## src/rtl/dmem_arbiter_if.sv

```systemverilog
// dmem_arbiter_if: port A, port B and memory command signals of the data memory arbiter
interface dmem_arbiter_if #(
   parameter int ADDR_WIDTH = 13,
   parameter int DATA_WIDTH = 32
);
   logic                    a_req, a_we, a_gnt, a_rvalid;
   logic [DATA_WIDTH/8-1:0] a_be;
   logic [ADDR_WIDTH-1:0]   a_addr;
   logic [DATA_WIDTH-1:0]   a_wdata, a_rdata;
   logic                    b_req, b_we, b_lock, b_gnt, b_rvalid;
   logic [DATA_WIDTH/8-1:0] b_be;
   logic [ADDR_WIDTH-1:0]   b_addr;
   logic [DATA_WIDTH-1:0]   b_wdata, b_rdata;
   logic                    mem_en, mem_we;
   logic [DATA_WIDTH/8-1:0] mem_be;
   logic [ADDR_WIDTH-1:0]   mem_addr;
   logic [DATA_WIDTH-1:0]   mem_wdata, mem_rdata;
   modport slave (
      input  a_req, a_we, a_be, a_addr, a_wdata,
      input  b_req, b_we, b_lock, b_be, b_addr, b_wdata,
      input  mem_rdata,
      output a_gnt, a_rvalid, a_rdata, b_gnt, b_rvalid, b_rdata,
      output mem_en, mem_we, mem_be, mem_addr, mem_wdata
   );
   modport master (
      output a_req, a_we, a_be, a_addr, a_wdata,
      output b_req, b_we, b_lock, b_be, b_addr, b_wdata,
      output mem_rdata,
      input  a_gnt, a_rvalid, a_rdata, b_gnt, b_rvalid, b_rdata,
      input  mem_en, mem_we, mem_be, mem_addr, mem_wdata
   );
endinterface

```

## src/rtl/dmem_arbiter.sv

```systemverilog
// dmem_arbiter: two-port arbiter for the shared L1 data memory, A priority with B anti-starvation and B burst lock
module dmem_arbiter #(
   parameter int ADDR_WIDTH = 13,
   parameter int DATA_WIDTH = 32,
   parameter int MAX_WAIT   = 4
) (
   input logic           clk,
   input logic           reset_n,
   dmem_arbiter_if.slave bus
);
   localparam int BW = DATA_WIDTH / 8;
   localparam logic [3:0] MW = 4'(MAX_WAIT);
   typedef enum logic [1:0] {A_PRIO, B_FORCE, B_LOCK} state_t;
   state_t                state;
   logic [3:0]            wait_cnt, wait_nxt;
   logic                  a_gnt, b_gnt, a_rvalid, b_rvalid, mem_we;
   logic [BW-1:0]         mem_be;
   logic [ADDR_WIDTH-1:0] mem_addr;
   logic [DATA_WIDTH-1:0] mem_wdata;
   // Grant selection, command mux and next wait count; nothing is granted while reset is held
   always_comb begin
      b_gnt     = reset_n & bus.b_req & ((state != A_PRIO) | ~bus.a_req);
      a_gnt     = reset_n & bus.a_req & ~b_gnt;
      mem_we    = a_gnt ? bus.a_we : b_gnt & bus.b_we;
      mem_be    = a_gnt ? bus.a_be : b_gnt ? bus.b_be : '0;
      mem_addr  = a_gnt ? bus.a_addr : b_gnt ? bus.b_addr : '0;
      mem_wdata = a_gnt ? bus.a_wdata : b_gnt ? bus.b_wdata : '0;
      wait_nxt  = b_gnt ? 4'd0 : (bus.b_req && wait_cnt != MW) ? wait_cnt + 4'd1 : wait_cnt;
   end
   // FSM, B starvation counter and per-port read-valid flags
   always_ff @(posedge clk or negedge reset_n) begin
      if (!reset_n) begin
         state    <= A_PRIO;
         wait_cnt <= '0;
         a_rvalid <= 1'b0;
         b_rvalid <= 1'b0;
      end else begin
         state    <= (b_gnt & bus.b_lock) ? B_LOCK : (state == A_PRIO && wait_nxt == MW) ? B_FORCE : A_PRIO;
         wait_cnt <= wait_nxt;
         a_rvalid <= a_gnt & ~bus.a_we;
         b_rvalid <= b_gnt & ~bus.b_we;
      end
   end
   assign bus.a_gnt     = a_gnt;
   assign bus.b_gnt     = b_gnt;
   assign bus.a_rvalid  = a_rvalid;
   assign bus.b_rvalid  = b_rvalid;
   assign bus.a_rdata   = a_rvalid ? bus.mem_rdata : '0;
   assign bus.b_rdata   = b_rvalid ? bus.mem_rdata : '0;
   assign bus.mem_en    = a_gnt | b_gnt;
   assign bus.mem_we    = mem_we;
   assign bus.mem_be    = mem_be;
   assign bus.mem_addr  = mem_addr;
   assign bus.mem_wdata = mem_wdata;
endmodule

```

## src/flat_wrapper.sv

```systemverilog
// flat-port wrapper written by rule: the top's interface ports become plain ports
module dmem_arbiter_flat 
#(
   parameter int ADDR_WIDTH = 13,
   parameter int DATA_WIDTH = 32,
   parameter int MAX_WAIT   = 4
)
  (clk, reset_n, bus_a_req, bus_a_we, bus_a_be, bus_a_addr, bus_a_wdata, bus_b_req, bus_b_we, bus_b_lock, bus_b_be, bus_b_addr, bus_b_wdata, bus_mem_rdata, bus_a_gnt, bus_a_rvalid, bus_a_rdata, bus_b_gnt, bus_b_rvalid, bus_b_rdata, bus_mem_en, bus_mem_we, bus_mem_be, bus_mem_addr, bus_mem_wdata);
  dmem_arbiter_if #(.ADDR_WIDTH(ADDR_WIDTH), .DATA_WIDTH(DATA_WIDTH)) bus_i ();
  input logic clk;
  input logic reset_n;
  input wire logic [$bits(bus_i.a_req)-1:0] bus_a_req;
  input wire logic [$bits(bus_i.a_we)-1:0] bus_a_we;
  input wire logic [$bits(bus_i.a_be)-1:0] bus_a_be;
  input wire logic [$bits(bus_i.a_addr)-1:0] bus_a_addr;
  input wire logic [$bits(bus_i.a_wdata)-1:0] bus_a_wdata;
  input wire logic [$bits(bus_i.b_req)-1:0] bus_b_req;
  input wire logic [$bits(bus_i.b_we)-1:0] bus_b_we;
  input wire logic [$bits(bus_i.b_lock)-1:0] bus_b_lock;
  input wire logic [$bits(bus_i.b_be)-1:0] bus_b_be;
  input wire logic [$bits(bus_i.b_addr)-1:0] bus_b_addr;
  input wire logic [$bits(bus_i.b_wdata)-1:0] bus_b_wdata;
  input wire logic [$bits(bus_i.mem_rdata)-1:0] bus_mem_rdata;
  output wire logic [$bits(bus_i.a_gnt)-1:0] bus_a_gnt;
  output wire logic [$bits(bus_i.a_rvalid)-1:0] bus_a_rvalid;
  output wire logic [$bits(bus_i.a_rdata)-1:0] bus_a_rdata;
  output wire logic [$bits(bus_i.b_gnt)-1:0] bus_b_gnt;
  output wire logic [$bits(bus_i.b_rvalid)-1:0] bus_b_rvalid;
  output wire logic [$bits(bus_i.b_rdata)-1:0] bus_b_rdata;
  output wire logic [$bits(bus_i.mem_en)-1:0] bus_mem_en;
  output wire logic [$bits(bus_i.mem_we)-1:0] bus_mem_we;
  output wire logic [$bits(bus_i.mem_be)-1:0] bus_mem_be;
  output wire logic [$bits(bus_i.mem_addr)-1:0] bus_mem_addr;
  output wire logic [$bits(bus_i.mem_wdata)-1:0] bus_mem_wdata;
  assign bus_i.a_req = bus_a_req;
  assign bus_i.a_we = bus_a_we;
  assign bus_i.a_be = bus_a_be;
  assign bus_i.a_addr = bus_a_addr;
  assign bus_i.a_wdata = bus_a_wdata;
  assign bus_i.b_req = bus_b_req;
  assign bus_i.b_we = bus_b_we;
  assign bus_i.b_lock = bus_b_lock;
  assign bus_i.b_be = bus_b_be;
  assign bus_i.b_addr = bus_b_addr;
  assign bus_i.b_wdata = bus_b_wdata;
  assign bus_i.mem_rdata = bus_mem_rdata;
  assign bus_a_gnt = bus_i.a_gnt;
  assign bus_a_rvalid = bus_i.a_rvalid;
  assign bus_a_rdata = bus_i.a_rdata;
  assign bus_b_gnt = bus_i.b_gnt;
  assign bus_b_rvalid = bus_i.b_rvalid;
  assign bus_b_rdata = bus_i.b_rdata;
  assign bus_mem_en = bus_i.mem_en;
  assign bus_mem_we = bus_i.mem_we;
  assign bus_mem_be = bus_i.mem_be;
  assign bus_mem_addr = bus_i.mem_addr;
  assign bus_mem_wdata = bus_i.mem_wdata;
  dmem_arbiter #(.ADDR_WIDTH(ADDR_WIDTH), .DATA_WIDTH(DATA_WIDTH), .MAX_WAIT(MAX_WAIT)) u_core (.clk(clk), .reset_n(reset_n), .bus(bus_i));
endmodule
```

## config.mk

```make
export PLATFORM = asap7
export DESIGN_NAME = dmem_arbiter_flat
export DESIGN_NICKNAME = d
export VERILOG_FILES = /design/src/rtl/dmem_arbiter_if.sv /design/src/rtl/dmem_arbiter.sv /design/src/flat_wrapper.sv
export SDC_FILE = /design/constraint.sdc
export NUM_CORES = 1
export LEC_CHECK = 0
export ABC_AREA = 1
export BUFFER_PORTS_ARGS = -buffer_cell BUFx2_ASAP7_75t_R
export CAP_MARGIN = 10
export CORE_MARGIN = 1.5
export CORE_UTILIZATION = 25
export CORNER = WC
export DETAILED_ROUTE_END_ITERATION = 7
export HOLD_SLACK_MARGIN = 8.0
export SLEW_MARGIN = 10
export SYNTH_ARGS = -nofsm -noshare
export SYNTH_HDL_FRONTEND = slang
export SYNTH_SLANG_ARGS = --single-unit
```

## constraint.sdc

```tcl
# times in ps, capacitances in fF
create_clock -name clk -period 350 [get_ports clk]
set_input_delay 70 -clock clk [delete_from_list [all_inputs] [get_ports clk]]
set_output_delay 70 -clock clk [all_outputs]
set_load 5 [all_outputs]
```

Yosys cells after proc, flatten, opt, wreduce, memory -nomap -nowiden:

Cells that the tools add are included.

* memories kept: 0
* output and inout port bits: 119
* input bits: 137
* bits in read-only memories: 0
* bits in writable memories: 0
* register bits after elaboration: 8
* bits in latches: 0
* logic and storage cells: 38

* bitwise operators: 14
* reductions and logical operators: 4
* shift-type cells: 0
* multiplexer cells: 13
* multipliers: 0
* order comparisons: 0
* equality and inequality tests: 2
* div/mod/pow operators: 0
* $add $sub $neg: 1

Operators by type and width (number)
* 32-bit 2-to-1 mux: 4
* 13-bit 2-to-1 mux: 2
* 4-bit 2-to-1 mux: 4
* 1-bit AND: 8
* 4-bit by 1-bit adder with 4-bit output, second input constant: 1
* 4-bit by 3-bit equality test with 1-bit output, second input constant: 1
* 4-bit by 3-bit inequality test with 1-bit output, second input constant: 1
* 1-bit inverter: 4
* 1-bit logical AND: 2
* 2-bit logical NOT: 1
* 1-bit 2-to-1 mux: 2
* 2-bit 2-to-1 mux: 1
* 1-bit OR: 2
* 2-bit nonzero test: 1

Longest topological paths before layout:

Gate-level depths: netlist (run 1).

* word-level depth: 8
* gate-level depth with buffers: 7
* mapped depth without buffers: 7

Worst setup path after synthesis (run 1):

No wires, ideal clock.

* path type: register -> output
* start point: register u_core.state[0]
* end point: output bus_mem_addr[12]
* cell stages (with the launch flop): 7
* path slack: -44.0 ps
* data required time: 280.0 ps
* path buffers: 1
* data arrival time: 324.0 ps
* path through: DFFASRHQNx1 > NAND3x2 > NAND2x2 > NAND3x2 > INVx3 > BUFx4f > AO21x1

* longest elaborated chain between the ends: 6
* elaborated cells between the ends (all ways): 7

RTL lines
* from (decl): line dmem_arbiter.sv:14 `state_t state;`
* from (signal assigned): line dmem_arbiter.sv:38 `state <= (b_gnt & bus.b_lock) ? B_LOCK : (state == A_PRIO && wait_nxt == MW) ? B_FORCE : A_PRIO;`
* 2-bit nonzero test (*): line dmem_arbiter.sv:22 `b_gnt = reset_n & bus.b_req & ((state != A_PRIO) | ~bus.a_req);`
* 1-bit OR (*): line dmem_arbiter.sv:22
* 1-bit AND (*): line dmem_arbiter.sv:22
* 1-bit inverter: line dmem_arbiter.sv:23 `a_gnt = reset_n & bus.a_req & ~b_gnt;`
* 1-bit AND: line dmem_arbiter.sv:23
* 13-bit 2-to-1 mux (*): line dmem_arbiter.sv:26 `mem_addr = a_gnt ? bus.a_addr : b_gnt ? bus.b_addr : '0;`
* to (decl): line flat_wrapper.sv:33 `output wire logic [$bits(bus_i.mem_addr)-1:0] bus_mem_addr;`

Every way passes the cells marked *; elsewhere a longest branch is shown, timed or not.

Worst setup path in the final report (run 1):

* start point: register u_core.state[0]
* end point: output bus_mem_addr[2]

Same word-level chain as after synthesis.

==> flow_summary.yaml, run 1 <==
run_status:
  status: "finished with violations"
  violations: "setup timing"
critical_path:
  cp.arrival_ps: 405
  start_kind: "flip-flop"
  cp_max_fo: 15
  crit_required_ps: 280
  crit_path_cell_trace: "NAND3x2 -> NAND2x2 -> NAND3x2 -> INVx4 -> BUFx6f -> AO21x2 -> BUFx3"
  cp-end-kind: "output pin"
  path_class: "reg2out"
  cp_common_cell: "NAND3x2"
  slowest_delay_ps: 112
  cp_slowest_cell: "DFFASRHQNx1"
sta:
  finClkSkew_ps: 3.51
  holdWs_ps: 27.1
  finalWorstSetupSlack_ps: -125
  fin_crit_ps: 475
  period_share: 1.36
  fmax_mhz: 2110
  rsz0062_at_grt: "true"
  relSlewSlack: 0.759
  slew_viol_final: 0
  hold_violations: 0
  timing.setup.tns_ps: -7002
  setup_violations: 109
  worstMarginPinSlew_ps: 77.1
power:
  leakage_nw: 1260
  combPwrFrac: 0.815
  swShare: 0.472
  power_w: 0.000248
  power_frac_clock: 0.056
  power_per_cell_area_mw_per_mm2: 3850
  p_int_w: 0.000130
  switching_power_w: 0.000117
  p_seq_frac: 0.130
  vdd_ir_drop_max_uv: 1910
clocking:
  h-tree-depth: 1
  clk_latency_ps: 55
  numCtsBuffers: 3
  clk_path_buf_depth: 2
  cts_tree: "built"
  clkTransAtPathRegs_ps: 24
  cts-root-buf: "BUFx2"
  clkSinkCount: 8
layout:
  instances_no_fill: 690
  area_growth_pct: 129
  regArea_um2: 3.03
  layout.nets: 753
  drive_gt1_frac: 0.702
  fillers: 480
  multiInputGateArea_um2: 22.2
  antenna_cells: 0
yosys:
  async_flop_share: 1.00
  yosysWarnings: 1
  synthTopCellsByArea: "NOR2x1 (37%), AO21x2 (14%), INVx1 (14%), DFFASRHQNx1 (11%), AO21x1 (3.4%)"
  ys_top_cells_by_count: "NOR2x1 (120), INVx1 (89), AO21x2 (39)"
  ys_seq_elements: 8
  synth_area_um2: 28.2
  seq_area_frac_synth: 0.108
  yosysTopAreaCell: "NOR2x1"
  ys.flop_type: "DFFASRHQNx1"
  synth_cell_types: 25
  yosysMostFrequentCell: "NOR2x1"
  netlist.area_leader.share: 0.373
  synth_cells: 315
  syn_area_per_cell_um2: 0.0894
floorplan:
  num_io_pins: 256
  rows: 38
  die_x_um: 13.6
  initial_core_util: 0.259
  core-area_um2: 109
  fp.dieArea_um2: 185
  die_y_um: 13.6
drt:
  drc: 0
  wirelength_mm: 1.40
  first_pass_iters: 3
  drt_first_iter_violations: 15
  routedWlPerCell_um: 2.03
  antenna_left: 0
  routed-via-count: 3687
  viasPerCell: 5.34
global_route:
  grtUsageTotal: 0.0809
  overflow: 0
  grt_max_degree: 16
  grt_pass1_wl_mm: 1.91
  grt_pass1_vias: 3675
flow_run:
  cap_violations: 0
placed_design:
  portBuffers: 255
  gp_congestion: 0.574
  dp_hpwl_mm: 1.08
  dp_cells: 666
worst_hold_path:
  min_path_type: "in2reg"
[worst max-delay path: cells and delay by family (launching register included)]
| kind | cells | cell delay (ps) |
|---|---|---|
| flip-flops | 1 | 112 |
| AO/OA/AOI/OAI | 1 | 40 |
| AND/OR/NAND/NOR | 3 | 95 |
| buffers and inverters | 3 | 98 |
[per-stage QoR]
stage | setup slack, ps | instance area (µm²) | util
floorplan | -37.5 | 28.8 | -
global placement | -58.9 | 50.6 | 0.466
detailed placement | -65.9 | 50.6 | 0.466
CTS | -122 | 58.7 | 0.541
global route | -141 | 64.4 | 0.593
finish | -125 | 64.4 | 0.593
[path summary, 6_finish.rpt]
path | depth (start not counted) | slack [ps] | start | end
worst min register to register | 2 | 126 | u_core.wait_cnt[3] | u_core.wait_cnt[3]
worst min-delay path | 2 | 27 | bus_a_we | u_core.bus.a_rvalid
worst max-delay path | 7 | -125 | u_core.state[0] | bus_mem_addr[2]
max in group asynchronous | 2 | 290 | reset_n | u_core.state[1]
worst max register to register | 8 | -26 | u_core.state[0] | u_core.state[0]
min in group asynchronous | 2 | 37 | reset_n | u_core.wait_cnt[1]
[routing by layer]
| layer | vias up | wire length, µm | GRT usage |
|---|---|---|---|
| M7 | - | 0 | 0 |
| M6 | 0 | 0 | 0 |
| M5 | 0 | 112 | 0.0354 |
| M4 | 101 | 284 | 0.0717 |
| M3 | 348 | 570 | 0.148 |
| M2 | 1752 | 431 | 0.146 |
| M1 | 1486 | - | - |
[cells by family after synthesis]
kind of cell / Yosys count / synth area share
compound gates: 58 / 0.208
buf+inv: 110 / 0.222
flops: 8 / 0.108
other cells: 1 / 0.00155
simple gates: 138 / 0.461
[cell usage in the layout (no fill, tap or decap)]
cell type,netlist,routed
BUFx12f,2,9
INVx5,0,1
NOR2x1,120,64
OAI21x1,4,4
AOI21x1,3,3
AND2x2,2,2
INVx3,1,1
NAND2x1,4,4
AO21x1,11,1
TIEHIx1,1,8
INVx1,89,87
INVx6,0,1
OA21x2,1,1
NAND2x2,3,3
BUFx4f,1,6
INVx4,0,1
AO21x2,39,49
NAND3x2,2,2
AND2x4,1,1
BUFx3,3,39
NOR3x1,1,1
DFFASRHQNx1,8,8
NOR2x2,2,58
AND3x1,2,2
BUFx6f,5,98
NAND3x1,1,1
BUFx2,8,159
[state kept, by name, indices dropped and copies added (netlist names)]
signal and cells:
u_core.bus.b_rvalid 1, u_core.wait_cnt 4, u_core.bus.a_rvalid 1, u_core.state 2
[what timing repair did]
item / 4_1_cts / 5_1_grt
setup buffers: 9 / 8
resized for setup: 266 / 138
endpoints found under the setup margin: 118 / 120
hold buffers: 0 / 0
pin swaps: 18 / 0
cloned: 7 / 2
[power by group through the flow]
stage	clock (W)	sequential, W	combinational (W)
3_3_place_gp	0	0.0000324	0.000164
4_1_cts	0.0000141	0.0000323	0.000190
2_1_floorplan	0	0.0000332	0.000109
6_report	0.0000138	0.0000321	0.000202
3_5_place_dp	0	0.0000323	0.000165
5_1_grt	0.0000150	0.0000329	0.000210
[area by class of cell]
cell class                 instances  area share
timing repair buffer             308       0.499
sequential                         8      0.0471
inverter                          91      0.0650
clock buffer                       3     0.00340
tie                                8     0.00543
tap                               76      0.0344
multi-input combinational        196       0.346
Note: power is estimated with default switching activity, not from simulation.
==> run 2: changes to the inputs <==
--- a/config.mk
+++ b/config.mk
@@ -8,11 +8,14 @@
 export ABC_AREA = 1
 export BUFFER_PORTS_ARGS = -buffer_cell BUFx2_ASAP7_75t_R
 export CAP_MARGIN = 10
+export CELL_PAD_IN_SITES_DETAIL_PLACEMENT = 0
+export CELL_PAD_IN_SITES_GLOBAL_PLACEMENT = 1
 export CORE_MARGIN = 1.5
-export CORE_UTILIZATION = 25
+export CORE_UTILIZATION = 20
 export CORNER = WC
 export DETAILED_ROUTE_END_ITERATION = 7
 export HOLD_SLACK_MARGIN = 8.0
+export PLACE_DENSITY_LB_ADDON = 0.1
 export SLEW_MARGIN = 10
 export SYNTH_ARGS = -nofsm -noshare
 export SYNTH_HDL_FRONTEND = slang
==> run 2 against run 1 <==
The run still ends with setup timing unresolved; die area rose by 19%; sequential share of layout area fell by 0.10 points; register-to-register slack improved by 45 ps; combinational power rose by 3%; non-clock buffer count fell by 10; worst setup slack got worse by 12 ps; clock-buffer cell count did not move; total power rose by 4.4%; global-route usage fell by 1.5 points; clock power rose by 40%; wire length fell by 3.8%; cell count did not move; critical path type unchanged; highest routed layer unchanged.
==> flow_summary.yaml, run 2 (synthesis gave the netlist of run 1 again) <==
flow_run:
  cap_violations: 0
clocking:
  clkSinkCount: 8
  clk_latency_ps: 66
  clk_path_buf_depth: 2
  clkTransAtPathRegs_ps: 19
  h-tree-depth: 1
  hold_buffers: 0
  numCtsBuffers: 3
  cts_tree: "built"
  cts-root-buf: "BUFx4"
run_status:
  status: "finished with violations"
  violations: "setup timing"
layout:
  top_regs: "u_core.wait_cnt: 4 flops, u_core.state: 2 flops"
  layout.cells.most_common_list: "BUFx2 (155), BUFx6f (115), INVx1 (87), NOR2x1 (62), NOR2x2 (60)"
  final_area_um2: 65.8
  fillers: 691
  layout.nets: 743
  drive_gt1_frac: 0.700
  largest_register_ffs: 4
  regMostFlops: "u_core.wait_cnt"
  final_common_cell: "BUFx2"
  antenna_cells: 0
  area_growth_pct: 134
critical_path:
  cp_common_cell: "NAND3x2"
  r2r_slack_ps: 19
  r2r_start: "u_core.state[1]"
  cp.arrival_ps: 416
  reg2regPathDepth: 6
  path_buf_inv: 3
  cp-end-kind: "output pin"
  start_kind: "flip-flop"
  crit_required_ps: 280
  slowest_delay_ps: 108
  cp_max_fo: 19
  cp_slowest_cell: "DFFASRHQNx1"
  timing.rr.end: "u_core.bus.b_rvalid"
  cp_top_family: "flip-flops"
  path_class: "reg2out"
  crit_path_cell_trace: "NAND3x2 -> NAND2x2 -> NAND3x2 -> INVx4 -> BUFx12f -> AO21x2 -> BUFx6f"
global_route:
  grtUsageTotal: 0.0658
  grt_max_degree: 20
  grt_pass1_vias: 3511
  overflow: 0
  grt_pass1_wl_mm: 1.90
sta:
  finClkSkew_ps: 1.81
  finalWorstSetupSlack_ps: -136
  setup_violations: 118
  worstMarginPinSlew_ps: 79.4
  rsz0062_at_grt: "true"
  relSlewSlack: 0.752
  period_share: 1.39
  fin_crit_ps: 486
  hold_violations: 0
  fmax_mhz: 2060
  slew_viol_final: 0
floorplan:
  rows: 43
  fp.dieArea_um2: 221
  die_y_um: 14.9
  num_io_pins: 256
  core-area_um2: 137
  die_x_um: 14.9
  initial_core_util: 0.205
drt:
  drc: 0
  first_pass_iters: 4
  routed-via-count: 3598
  wirelength_mm: 1.35
  routedWlPerCell_um: 1.95
  antenna_left: 0
  drt_first_iter_violations: 43
  viasPerCell: 5.21
power:
  vdd_ir_drop_max_uv: 1490
  power_per_cell_area_mw_per_mm2: 3930
  leakage_nw: 1320
  power_w: 0.000259
placed_design:
  place_area_um2: 50.6
  gp_congestion: 0.569
  portBuffers: 255
  dp_hpwl_mm: 1.05
worst_hold_path:
  min_path_type: "in2reg"
  holdPathEnd: "u_core.bus.a_rvalid"
  min-delay-start: "bus_a_we"
  hold_depth: 2
## run 2: how the worst max path moves through the flow
stage                          startpoint  slack (ps)  cells past startpoint           endpoint
after CTS                 u_core.state[1]        -135                      7  bus_mem_wdata[17]
after global placement    u_core.state[0]         -60                      7    bus_mem_addr[3]
after floorplan           u_core.state[0]         -37                      6    bus_mem_addr[0]
final                     u_core.state[1]        -136                      7      bus_mem_be[1]
after detailed placement  u_core.state[1]         -61                      7  bus_mem_wdata[17]
after global routing      u_core.state[1]        -148                      7   bus_mem_wdata[1]
## run 2: report_power, final
group	total [W]	switching (W)	internal, W
combinational	0.000208	0.000105	0.000102
sequential	0.0000313	0.00000540	0.0000259
clock	0.0000193	0.00000727	0.0000120
total	0.000259	0.000118	0.000140
## run 2: repair_timing
action	CTS	global route
resized for setup	181	259
setup buffers	4	3
gates cloned	5	2
setup endpoints to repair	117	118
pin swaps	23	3
## run 2: area by class of cell
type | count | area, µm² | area share
multi-input combinational | 196 | 22.4 | 0.340
clock buffer | 3 | 0.306 | 0.00465
inverter | 91 | 4.18 | 0.0636
sequential | 8 | 3.03 | 0.0461
tap | 86 | 2.51 | 0.0381
timing repair buffer | 298 | 33.1 | 0.503
tie | 8 | 0.350 | 0.00532
## run 2: per-stage QoR
stage	utilization	instances	hold WS [ps]	setup slack (ps)	TNS, ps
after floorplan	-	322	41.8	-37.5	-1780
after global placement	0.368	673	90.3	-60.1	-2936
after detailed placement	0.368	673	90.0	-61.4	-3006
after CTS	0.413	685	17.3	-135	-7313
after global routing	0.479	690	16.5	-148	-9560
final	0.479	690	17.9	-136	-8215
## run 2: worst reg2reg max path, delay by kind of cell, from the launching register on
family / cells / stage delay, ps
buffers and inverters: 3 / 103
DFF: 1 / 108
and+or+nand+nor: 3 / 93
## run 2: routing by layer
layer  vias up  wire, µm  GRT usage  share of wire
M1        1466         -          -              -
M7           -         0          0              0
M3         333       555      0.109           0.41
M4         108       230     0.0535           0.17
M2        1691       434      0.124           0.32
M5           0       125     0.0417          0.093
M6           0         0          0              0
==> run 3: changes to the inputs <==
==> constraint.sdc (replaced) <==
# times in ps, capacitances in fF
create_clock -name clk -period 430 [get_ports clk]
set_input_delay 86 -clock clk [delete_from_list [all_inputs] [get_ports clk]]
set_output_delay 86 -clock clk [all_outputs]
set_load 5 [all_outputs]
==> run 3 against run 2 <==
The flow still finishes with violations (setup timing); largest cell class unchanged; critical path depth did not move; via count fell by 8.6%; worst setup slack improved by 66 ps; cell count fell by 3.5%; wire length fell by 16%; global-route usage fell by 0.58 points.
==> flow_summary.yaml, run 3 (synthesis gave the netlist of run 1 again) <==
global_route:
  grt_max_degree: 34
  grt_pass1_wl_mm: 1.74
  grtUsageTotal: 0.0600
  overflow: 0
  grt_pass1_vias: 3343
layout:
  largest_register_ffs: 4
  regArea_um2: 3.03
  final_common_cell: "BUFx2"
  top_regs: "u_core.wait_cnt: 4 flops, u_core.state: 2 flops"
  drive_gt1_frac: 0.567
  multiInputGateArea_um2: 18.8
  regMostFlops: "u_core.wait_cnt"
  area_growth_pct: 86.3
  fillers: 776
  antenna_cells: 0
  layout.cells.most_common_list: "BUFx2 (216), NOR2x1 (120), INVx1 (89), AO21x2 (39), BUFx6f (28)"
  layout.nets: 719
  instances_no_fill: 666
critical_path:
  crit_path_cell_trace: "NAND3x2 -> NAND2x2 -> NAND3x2 -> INVx4 -> BUFx4f -> AO21x2 -> BUFx4f"
  cp_slowest_cell: "DFFASRHQNx1"
  start_kind: "flip-flop"
  path_class: "reg2out"
  crit_required_ps: 344
  cp-end-kind: "output pin"
  cp.arrival_ps: 414
  cp_max_fo: 6
  slowest_delay_ps: 110
power:
  switching_power_w: 0.0000850
  leakage_nw: 829
  vdd_ir_drop_max_uv: 846
  power_per_cell_area_mw_per_mm2: 3400
  power_w: 0.000178
  combPwrFrac: 0.760
  swShare: 0.477
  p_seq_frac: 0.153
  p_int_w: 0.0000925
  power_frac_clock: 0.088
sta:
  slew_viol_final: 0
  relSlewSlack: 0.616
  finalWorstSetupSlack_ps: -70.5
  setup_violations: 52
  hold_violations: 0
  fmax_mhz: 2000
  period_share: 1.16
  finClkSkew_ps: 1.84
  rsz0062_at_grt: "true"
  fin_crit_ps: 500
  holdWs_ps: 33.9
  worstMarginPinSlew_ps: 123
floorplan:
  die_x_um: 14.9
  fp.dieArea_um2: 221
  die_y_um: 14.9
  num_io_pins: 256
  core-area_um2: 137
  initial_core_util: 0.205
  rows: 43
clocking:
  clk_path_buf_depth: 2
  cts-root-buf: "BUFx4"
  clk_latency_ps: 66
  numCtsBuffers: 3
  clkTransAtPathRegs_ps: 19
  hold_buffers: 0
  clkSinkCount: 8
  cts_tree: "built"
  h-tree-depth: 1
drt:
  antenna_left: 0
  drt_first_iter_violations: 57
  wl_m4_um: 187
  first_pass_iters: 2
  viasPerCell: 4.94
  wl_m2_um: 400
  routed-via-count: 3288
  wirelength_mm: 1.13
  routedWlPerCell_um: 1.70
  drc: 0
  wl_m3_um: 397
placed_design:
  dp_hpwl_mm: 1.02
  dp_cells: 662
  portBuffers: 255
  gp_congestion: 0.561
  pre_cts_ws_ps: -20.3
flow_run:
  cap_violations: 0
worst_hold_path:
  min_path_type: "in2reg"
run_status:
  status: "finished with violations"
  violations: "setup timing"
## run 3: what timing repair did
action / CTS / global route
hold endpoints to repair: 0 / 0
endpoints found under the setup margin: 52 / 52
resized for setup: 95 / 24
pin swaps: 2 / 0
gates cloned: 0 / 0
setup buffers: 0 / 1
## run 3: area by class of cell
type	instances	area share
clock buffer	3	0.00584
multi-input combinational	196	0.359
timing repair buffer	274	0.446
sequential	8	0.0578
inverter	91	0.0770
tie	8	0.00667
tap	86	0.0478
## run 3: metal layers
| metal | share of wire | vias up | track usage |
|---|---|---|---|
| M1 | - | 1418 | - |
| M2 | 0.35 | 1467 | 0.113 |
| M3 | 0.35 | 284 | 0.0958 |
| M4 | 0.17 | 117 | 0.0442 |
| M5 | 0.13 | 2 | 0.0479 |
| M6 | 0 | 0 | 0 |
| M7 | 0 | - | 0 |
## run 3: final timing paths
check / startpoint / end / slack (ps) / cells past startpoint
setup / recovery: u_core.state[0] / bus_mem_addr[6] / -70 / 7
hold / removal: bus_a_we / u_core.bus.a_rvalid / 34 / 2
setup reg to reg: u_core.state[0] / u_core.bus.b_rvalid / 95 / 5
hold reg to reg: u_core.wait_cnt[2] / u_core.wait_cnt[2] / 122 / 3
max in group asynchronous: reset_n / u_core.bus.a_rvalid / 367 / 2
min in group asynchronous: reset_n / u_core.wait_cnt[0] / 45 / 2
## run 3: through the flow
step / util / setup TNS (ps) / cell area (µm²)
floorplan: - / 0 / 28.5
global placement: 0.358 / -773 / 49.1
detailed placement: 0.358 / -834 / 49.1
CTS: 0.376 / -3511 / 51.6
global route: 0.382 / -4185 / 52.5
finish: 0.382 / -3431 / 52.5
## run 3: power by group through the flow
stage                clock, W  combinational, W  sequential (W)
floorplan                   0         0.0000881       0.0000270
CTS                 0.0000159          0.000134       0.0000273
finish              0.0000156          0.000135       0.0000273
global placement            0          0.000125       0.0000275
detailed placement          0          0.000125       0.0000276
global route        0.0000168          0.000142       0.0000277
## run 3: critical path, delay by kind of cell, from the launching register on
kind | cells | cell delay (ps)
buffers and inverters | 3 | 98
DFF | 1 | 110
AOI/OAI and AO/OA | 1 | 39
and+or+nand+nor | 3 | 98
